$ cat config.mk
export PLATFORM = ihp-sg13g2
export DESIGN_NAME = hamming_secded_stream_decoder
export DESIGN_NICKNAME = d
export VERILOG_FILES = /design/src/rtl/hamming_secded_stream_decoder.sv
export SDC_FILE = /design/constraint.sdc
export NUM_CORES = 1
export LEC_CHECK = 0
export BUFFER_PORTS_ARGS = -buffer_cell sg13g2_buf_4
export CAP_MARGIN = 30
export CORE_MARGIN = 18
export CORE_UTILIZATION = 52
export CTS_CLUSTER_SIZE = 4
export DETAILED_ROUTE_END_ITERATION = 6
export GPL_ROUTABILITY_DRIVEN = 0
export GPL_TIMING_DRIVEN = 0
export PLACE_DENSITY = 0.78
export SYNTH_ARGS = -nofsm -noshare
export SYNTH_HDL_FRONTEND = slang
export SYNTH_SLANG_ARGS = --single-unit
export TNS_END_PERCENT = 10
$ cat constraint.sdc
create_clock -name clk -period 1.53 [get_ports clk]
set_input_delay 0 -clock clk [delete_from_list [all_inputs] [get_ports clk]]
set_output_delay 0 -clock clk [all_outputs]
set_load 0.02 [all_outputs]
$ cat src/rtl/hamming_secded_stream_decoder.sv
// Two-stage pipelined extended-Hamming SECDED decoder with a valid/ready stream and saturating SEC/DED counters.
// Optional feature macro SECDED_INJECT_EN adds inj_mask, which is XORed into in_code at capture.
module hamming_secded_stream_decoder #(
  parameter int DATA_W = 4,
  parameter int CNT_W  = 16,
  localparam int PAR_W = (DATA_W <= 1)   ? 2 :
                         (DATA_W <= 4)   ? 3 :
                         (DATA_W <= 11)  ? 4 :
                         (DATA_W <= 26)  ? 5 :
                         (DATA_W <= 57)  ? 6 :
                         (DATA_W <= 120) ? 7 : 8,
  localparam int CODE_W = DATA_W + PAR_W + 1
) (
  input  logic              clk,
  input  logic              rst,
  input  logic              in_valid,
  output logic              in_ready,
  input  logic [CODE_W-1:0] in_code,
`ifdef SECDED_INJECT_EN
  input  logic [CODE_W-1:0] inj_mask,
`endif
  output logic              out_valid,
  input  logic              out_ready,
  output logic [DATA_W-1:0] out_data,
  output logic              out_sec,
  output logic              out_ded,
  output logic [PAR_W:0]    out_syndrome,
  input  logic              cnt_clr,
  output logic [CNT_W-1:0]  sec_count,
  output logic [CNT_W-1:0]  ded_count
);

  // Handshake: a transfer happens on a rising edge where valid && ready.
  // Producers hold valid and payload stable until accepted; ready may depend
  // combinationally on downstream ready but valid never depends on ready.

  localparam logic [PAR_W:0] CODE_LIM = (PAR_W+1)'(CODE_W);

  // Hamming position of the k-th data bit: k-th non-power-of-two position.
  function automatic int data_pos(input int k);
    int n;
    int pos;
    n   = 0;
    pos = 0;
    for (int p = 3; p < CODE_W; p++) begin
      if ((p & (p - 1)) != 0) begin
        if (n == k) pos = p;
        n++;
      end
    end
    return pos;
  endfunction

  logic              r_s1_valid;
  logic [CODE_W-1:0] r_s1_code;
  logic [PAR_W-1:0]  r_s1_syn;
  logic              r_s1_f;

  logic              r_out_valid;
  logic [DATA_W-1:0] r_out_data;
  logic              r_out_sec;
  logic              r_out_ded;
  logic [PAR_W:0]    r_out_syn;
  logic [CNT_W-1:0]  r_sec_cnt;
  logic [CNT_W-1:0]  r_ded_cnt;

  logic              w_s2_adv;
  logic              w_s1_adv;
  logic              w_in_fire;
  logic              w_out_fire;
  logic [CODE_W-1:0] w_cap_code;
  logic [PAR_W-1:0]  w_syn;
  logic              w_par_f;
  logic              w_syn_nz;
  logic              w_in_range;
  logic              w_flip;
  logic              w_sec;
  logic              w_ded;
  logic [CODE_W-1:0] w_fix_code;
  logic [DATA_W-1:0] w_data;

  assign w_s2_adv   = !r_out_valid || out_ready;
  assign w_s1_adv   = !r_s1_valid || w_s2_adv;
  assign w_in_fire  = in_valid && w_s1_adv;
  assign w_out_fire = r_out_valid && out_ready;

  // Gated by rst so no handshake can be observed during a reset cycle.
  assign in_ready  = w_s1_adv && !rst;
  assign out_valid = r_out_valid && !rst;

`ifdef SECDED_INJECT_EN
  assign w_cap_code = in_code ^ inj_mask;
`else
  assign w_cap_code = in_code;
`endif

  always_comb begin
    w_syn = '0;
    for (int i = 1; i < CODE_W; i++) begin
      if (w_cap_code[i-1]) w_syn = w_syn ^ PAR_W'(i);
    end
  end

  assign w_par_f = ^w_cap_code;

  // Syndromes past the last real position only arise in shortened codes.
  assign w_syn_nz   = |r_s1_syn;
  assign w_in_range = {1'b0, r_s1_syn} < CODE_LIM;
  assign w_flip     = r_s1_f && w_syn_nz && w_in_range;
  assign w_sec      = r_s1_f && (!w_syn_nz || w_in_range);
  assign w_ded      = w_syn_nz && (!r_s1_f || !w_in_range);

  for (genvar gp = 1; gp < CODE_W; gp++) begin : g_fix
    assign w_fix_code[gp-1] = r_s1_code[gp-1] ^ (w_flip && (r_s1_syn == PAR_W'(gp)));
  end
  assign w_fix_code[CODE_W-1] = r_s1_code[CODE_W-1];

  for (genvar gk = 0; gk < DATA_W; gk++) begin : g_data
    assign w_data[gk] = w_fix_code[data_pos(gk) - 1];
  end

  always_ff @(posedge clk) begin
    if (rst) begin
      r_s1_valid  <= 1'b0;
      r_s1_code   <= '0;
      r_s1_syn    <= '0;
      r_s1_f      <= 1'b0;
      r_out_valid <= 1'b0;
      r_out_data  <= '0;
      r_out_sec   <= 1'b0;
      r_out_ded   <= 1'b0;
      r_out_syn   <= '0;
      r_sec_cnt   <= '0;
      r_ded_cnt   <= '0;
    end else begin
      if (w_s1_adv) begin
        r_s1_valid <= in_valid;
        if (w_in_fire) begin
          r_s1_code <= w_cap_code;
          r_s1_syn  <= w_syn;
          r_s1_f    <= w_par_f;
        end
      end
      if (w_s2_adv) begin
        r_out_valid <= r_s1_valid;
        if (r_s1_valid) begin
          r_out_data <= w_data;
          r_out_sec  <= w_sec;
          r_out_ded  <= w_ded;
          r_out_syn  <= {r_s1_f, r_s1_syn};
        end
      end
      // Clear takes priority over a coincident increment.
      if (cnt_clr) begin
        r_sec_cnt <= '0;
      end else if (w_out_fire && r_out_sec && (r_sec_cnt != '1)) begin
        r_sec_cnt <= r_sec_cnt + CNT_W'(1);
      end
      if (cnt_clr) begin
        r_ded_cnt <= '0;
      end else if (w_out_fire && r_out_ded && (r_ded_cnt != '1)) begin
        r_ded_cnt <= r_ded_cnt + CNT_W'(1);
      end
    end
  end

  assign out_data     = r_out_data;
  assign out_sec      = r_out_sec;
  assign out_ded      = r_out_ded;
  assign out_syndrome = r_out_syn;
  assign sec_count    = r_sec_cnt;
  assign ded_count    = r_ded_cnt;

endmodule

==> metrics.cfg, run 1 <==
[run_status]
status=finished clean

[synth]
synth_mux_area_share_pct=0.362
synthFlopType=dfrbpq_1
ys_ff_latch=51
synth-simple-area-share_pct=31.0
avgSynthCellArea_um2=15.8
seq_area_frac_synth_pct=49.8
synth_xor_area_share_pct=3.47
yosysTopAreaCell=dfrbpq_1
synth_top_cell_area_share_pct=49.8
synth_compound_area_share_pct=11.9
yosys_warnings=1
post_synth_main_area_contributors=dfrbpq_1 50%, a21oi_1 7.2%, nand2_1 4.2%
synthCells=318
synth_comb_area_leader=simple AND/OR/NAND/NOR gates
syn-cell-area_um2=5020
yosysUniqueCellTypes=27

[grt]
grt.overflow.total=0
grt_pass1_vias=2673
grt_max_degree=9
grt_util_all_layers_pct=7.62
grt_first_pass_wirelength_um=15800
grt_antenna_before_repair=0

[placement]
place_area_um2=6260
dpl.hpwl_um=7440
numPortBuffers=56

[floorplanning]
core_um2=9250
taps=0
initial_utilization_pct=54.2
ios=57
die_h_um=134
die_width_um=134
core.rowCount=25
die_area_um2=18000

[worst_setup_path]
max_stage_delay_ns=0.31
cp_max_fo=8
crit_chain=nand4_1 -> nor4_2 -> buf_1 -> a21oi_1 -> nor3_1
start_kind=flip-flop
arrival_ns=1.42
r2r_setup_slack_ns=0.21
reg2reg_to=ded_count[2]
crit_type=flip-flop to flip-flop
rr_worst_depth=5
endpoint_kind=flip-flop
crit_required_ns=1.63
r2r_start=ded_count[4]
crit_slowest_cell=nand4_1

[cells_and_area]
area_growth_pct=30.2
drive_gt1_share_pct=15.4
fin_area_um2=6530
fin_nets=465
insertedDiodeCount=0

[clock_tree]
clk_pin_slew_ns=0.05
numCtsBuffers=9
clockBufferDepth=2
clock_sinks=51
cts_root_buffer=buf_4
htree_levels=3
cts_tree=done
post_cts_resize_count=0
clock_latency_ns=0.23

[job]
cap_violations=0

[power]
pwr-share-comb_pct=7.0
p_leak_nw=204
pwr_density_cell_nw_per_um2=391
p_seq_share_pct=72.6
p_switching_uw=409
p_clk_share_pct=20.4
p_int_mw=2.14
vdd_drop_max_v=0.00465
switching_share_pct=16.0

[timing]
slew_violations=0
rsz0062_at_grt=no
layout_min_cycle_time_ns=1.32
final-setup-viol-count=0
worst_pin_slew_ns=0.393
fin_crit_sh_pct=86.1
final_hold_viol_count=0
fmax_mhz=759
skew_ns=0.00605
hold_ws_ns=0.0429
fin_tns_setup_ns=0
slew_headroom_pct=84.3
drv_fanout=0

[route]
wl_metal4_um=149
via_count=2542
viasPerCell=5.59
dr.first_iter.drc_count=181
wl_metal2_um=5120
wl_um=9560
drc=0
firstDrtPassIters=6
detail-route-antenna-nets=0
wl_metal3_um=4290
wl_per_cell_um=21.0

[worst_hold_path]
min_to=r_out_valid
worstHoldPathCells=3
min-delay-start=out_ready
hp-class=primary input to flip-flop

-- cell type report --
type | instances | area, um2
repair buffers | 73 | 992
fillers | 452 | 2720
tie cells | 51 | 370
inverters | 16 | 87.1
plain buffers | 11 | 79.8
clock buffers | 9 | 131
clock inverters | 5 | 27.2
multi-input cells | 239 | 2350
flip-flops and latches | 51 | 2500
-- stage by stage --
step	util, %	power [mW]	worst slack, ns	cells
6_report	70.6	2.55	0.212	455
5_1_grt	70.6	2.64	0.100	455
4_1_cts	70.4	2.57	0.0411	453
3_5_place_dp	67.6	2.05	0.0556	433
3_3_place_gp	66.9	2.04	0.102	424
2_1_floorplan	-	1.98	0.261	368
-- power by group through the flow --
| stage | clock (mW) | sequential (mW) | combinational [mW] |
|---|---|---|---|
| 5_1_grt | 0.589 | 1.85 | 0.200 |
| 4_1_cts | 0.534 | 1.85 | 0.178 |
| 6_report | 0.521 | 1.85 | 0.178 |
| 2_1_floorplan | 0 | 1.88 | 0.0956 |
| 3_3_place_gp | 0 | 1.88 | 0.161 |
| 3_5_place_dp | 0 | 1.88 | 0.168 |
-- synth_stat cells (all sizes together), types with 2 or more instances --
library cell,number
xnor2,9
or3,7
xor2,3
or2,2
and3,5
or4,2
nor2,23
nor2b,10
o21ai,23
nand2,29
and4,7
nand4,15
and2,10
nand3,15
a21oi,40
nand2b,3
nor4,6
nand3b,4
nor3,23
inv,16
buf,11
dfrbpq,51
-- worst max-delay path: cells and delay by family (launching register included) --
kind | cells | cell delay, ns
simple gates | 3 | 0.63
flops | 1 | 0.26
buf+inv | 1 | 0.20
compound gates | 1 | 0.10
-- layout by cell type (no fill, tap or decap), types with 3 or more instances in the layout --
cell and count:
a21oi_1 40, nand2b_1 3, xor2_1 3, dlygate4sd3_1 6
tiehi 51, buf_1 21, o21ai_1 23, dfrbpq_1 51
xnor2_1 9, nor2b_1 10, or3_1 7, nor4_2 4
nand3_1 15, nor3_1 23, and3_1 5, nand3b_1 4
nor2_1 23, nand4_1 15, buf_4 65, and4_1 7
nand2_1 29, inv_1 21, and2_1 10
-- worst max-delay path by stage --
stage	end	slack, ns	startpoint
after global placement	sec_count[11]	0.10	r_out_valid
final	ded_count[2]	0.21	ded_count[4]
after CTS	sec_count[11]	0.04	out_syndrome[3]
after floorplan	sec_count[11]	0.26	out_syndrome[3]
after global routing	sec_count[13]	0.10	r_out_valid
after detailed placement	sec_count[11]	0.06	out_syndrome[3]
-- flip-flops by register name (all words and copies together), names as in the netlist --
register / flops
r_s1_valid: 1
r_s1_syn: 3
sec_count: 16
ded_count: 16
out_data: 4
out_syndrome: 4
r_s1_code: 4
r_s1_f: 1
out_ded: 1
r_out_valid: 1
-- per-layer routing --
metal   vias to the layer above  GRT usage [%]  part of all wire, %
Metal1                     1384              -                    -
Metal4                        0              0                  1.6
Metal3                       35           12.2                   45
Metal5                        -              0                    0
Metal2                     1123           19.1                   54
-- cells by family after synthesis --
kind of cell	Yosys count
AND/OR/NAND/NOR	161
AO/OA/AOI/OAI	65
flip-flops	51
other	1
XOR/XNOR	12
multiplexers	1
buffers and inverters	27
-- timing repair --
item	4_1_cts	5_1_grt
setup buffers	0	2
endpoints found under the hold margin	6	0
endpoints found under the setup margin	0	1
hold buffers	6	0
(Power assumes the default switching activity.)
==> run 2: changes to the inputs <==
--- a/config.mk
+++ b/config.mk
@@ -8,12 +8,12 @@
 export BUFFER_PORTS_ARGS = -buffer_cell sg13g2_buf_4
 export CAP_MARGIN = 30
 export CORE_MARGIN = 18
-export CORE_UTILIZATION = 52
+export CORE_UTILIZATION = 39
 export CTS_CLUSTER_SIZE = 4
 export DETAILED_ROUTE_END_ITERATION = 6
 export GPL_ROUTABILITY_DRIVEN = 0
 export GPL_TIMING_DRIVEN = 0
-export PLACE_DENSITY = 0.78
+export PLACE_DENSITY = 0.61
 export SYNTH_ARGS = -nofsm -noshare
 export SYNTH_HDL_FRONTEND = slang
 export SYNTH_SLANG_ARGS = --single-unit
==> run 2 against run 1 <==
  * Global-route usage fell by 1.2 points
  * Critical path depth did not move
  * Core utilization fell by 18 points
  * Final area rose by 0.22%
  * Register-to-register slack barely moved
  * Sequential power barely moved
  * Critical path type unchanged
  * Highest routed layer unchanged
==> metrics.cfg, run 2 (synthesis gave the netlist of run 1 again) <==
[cells_and_area]
layout_common_cells=65 x buf_4, 51 x dfrbpq_1, 51 x tiehi
multi_input_area_um2=2350
insertedDiodeCount=0
fin_nets=467
n_fill_cell=727
fin_area_um2=6550
seq_area_um2=2500
area_growth_pct=30.4
drive_gt1_share_pct=15.3
final_common_cell=buf_4

[floorplanning]
die_area_um2=22300
taps=0
core_um2=12400
die_h_um=149
core.rowCount=29
ios=57
initial_utilization_pct=40.6
die_width_um=149

[route]
via_count=2543
wl_um=9920
detail-route-antenna-nets=0
wl_per_cell_um=21.7
viasPerCell=5.56
firstDrtPassIters=4
drc=0
dr.first_iter.drc_count=180

[timing]
drv_fanout=0
final-setup-viol-count=0
final_hold_viol_count=0
rsz0062_at_grt=no
fin_tns_setup_ns=0
skew_ns=0.00393
worst_pin_slew_ns=0.368
fmax_mhz=755
fin_crit_sh_pct=86.5
slew_headroom_pct=85.3
slew_violations=0
layout_min_cycle_time_ns=1.32

[grt]
grt_first_pass_wirelength_um=16200
grt_max_degree=9
grt_antenna_before_repair=0
grt_util_all_layers_pct=6.42
grt_pass1_vias=2573
grt.overflow.total=0

[placement]
place_area_um2=6260
numPortBuffers=56
dpl.hpwl_um=7600

[clock_tree]
clock_sinks=51
numCtsBuffers=9
clk_pin_slew_ns=0.05
cts_root_buffer=buf_4
clock_latency_ns=0.24
cts_tree=done
htree_levels=3
clockBufferDepth=2
post_cts_resize_count=0

[power]
vdd_drop_max_v=0.00366
pwr_density_cell_nw_per_um2=391
p_leak_nw=392

[worst_setup_path]
crit_chain=nand4_1 -> or4_1 -> buf_1 -> or3_1 -> a21oi_1
endpoint_kind=flip-flop
start_kind=flip-flop
max_stage_delay_ns=0.29
crit_required_ns=1.64
crit_start=r_out_valid
r2r_start=r_out_valid
path_buf_inv=1
cp_top_family=simple AND/OR/NAND/NOR gates
crit_type=flip-flop to flip-flop
cp_max_fo=8
crit_slowest_cell=nand4_1
arrival_ns=1.43

[run_status]
status=finished clean

[job]
cap_violations=0

[worst_hold_path]
hp-class=primary input to flip-flop
min-delay-start=out_ready

==> run 2: cell count changes in the layout (fill, tap and decap cells not counted), sizes merged <==
| cell | before | now |
|---|---|---|
| buf | 87 | 89 |
==> run 2: worst paths after layout <==
check	end	slack, ns	cells past startpoint
worst max-delay path	sec_count[13]	0.21	5
worst min-delay path	sec_count[0]	0.05	4
worst max register to register	sec_count[13]	0.21	5
worst min register to register	r_s1_code[4]	0.30	2
==> run 2: final cells by class <==
type / instances / share of cell area, %
inverters: 16 / 1.33
multi-input cells: 239 / 35.8
plain buffers: 11 / 1.22
repair buffers: 75 / 15.4
tie cells: 51 / 5.65
flip-flops and latches: 51 / 38.2
clock buffers: 9 / 2.00
clock inverters: 5 / 0.416
==> run 2: where the power goes <==
group | internal, mW | switching, mW
sequential | 1.83 | 0.0215
clock | 0.227 | 0.298
combinational | 0.0830 | 0.0965
total | 2.14 | 0.415
==> run 2: metrics by stage <==
stage | power [mW] | hold slack, ns | utilization (%) | instances | setup slack [ns]
3_3_place_gp | 2.05 | 0.179 | 50.1 | 424 | 0.0735
5_1_grt | 2.67 | 0.0341 | 52.9 | 457 | 0.0875
3_5_place_dp | 2.05 | 0.183 | 50.6 | 433 | 0.0704
6_report | 2.56 | 0.0507 | 52.9 | 457 | 0.206
4_1_cts | 2.59 | 0.0347 | 52.7 | 453 | 0.0520
2_1_floorplan | 1.98 | 0.103 | - | 368 | 0.261
==> run 2: repair_timing <==
item / CTS / global route
setup endpoints to repair: 0 / 5
hold endpoints to repair: 6 / 0
setup buffers: 0 / 4
hold buffers: 6 / 0
==> run 2: worst reg2reg max path: stages (launching register included) <==
cell      delay, ns
dfrbpq_1       0.28
nand4_1        0.30
or4_1          0.25
buf_1          0.14
or3_1          0.17
a21oi_1        0.07
==> run 2: per-layer routing <==
metal | track usage [%] | wire length, um | vias to the layer above
Metal1 | - | - | 1388
Metal2 | 16.5 | 5610 | 1127
Metal3 | 9.85 | 4180 | 28
Metal4 | 0.0830 | 138 | 0
Metal5 | 0 | 0 | -
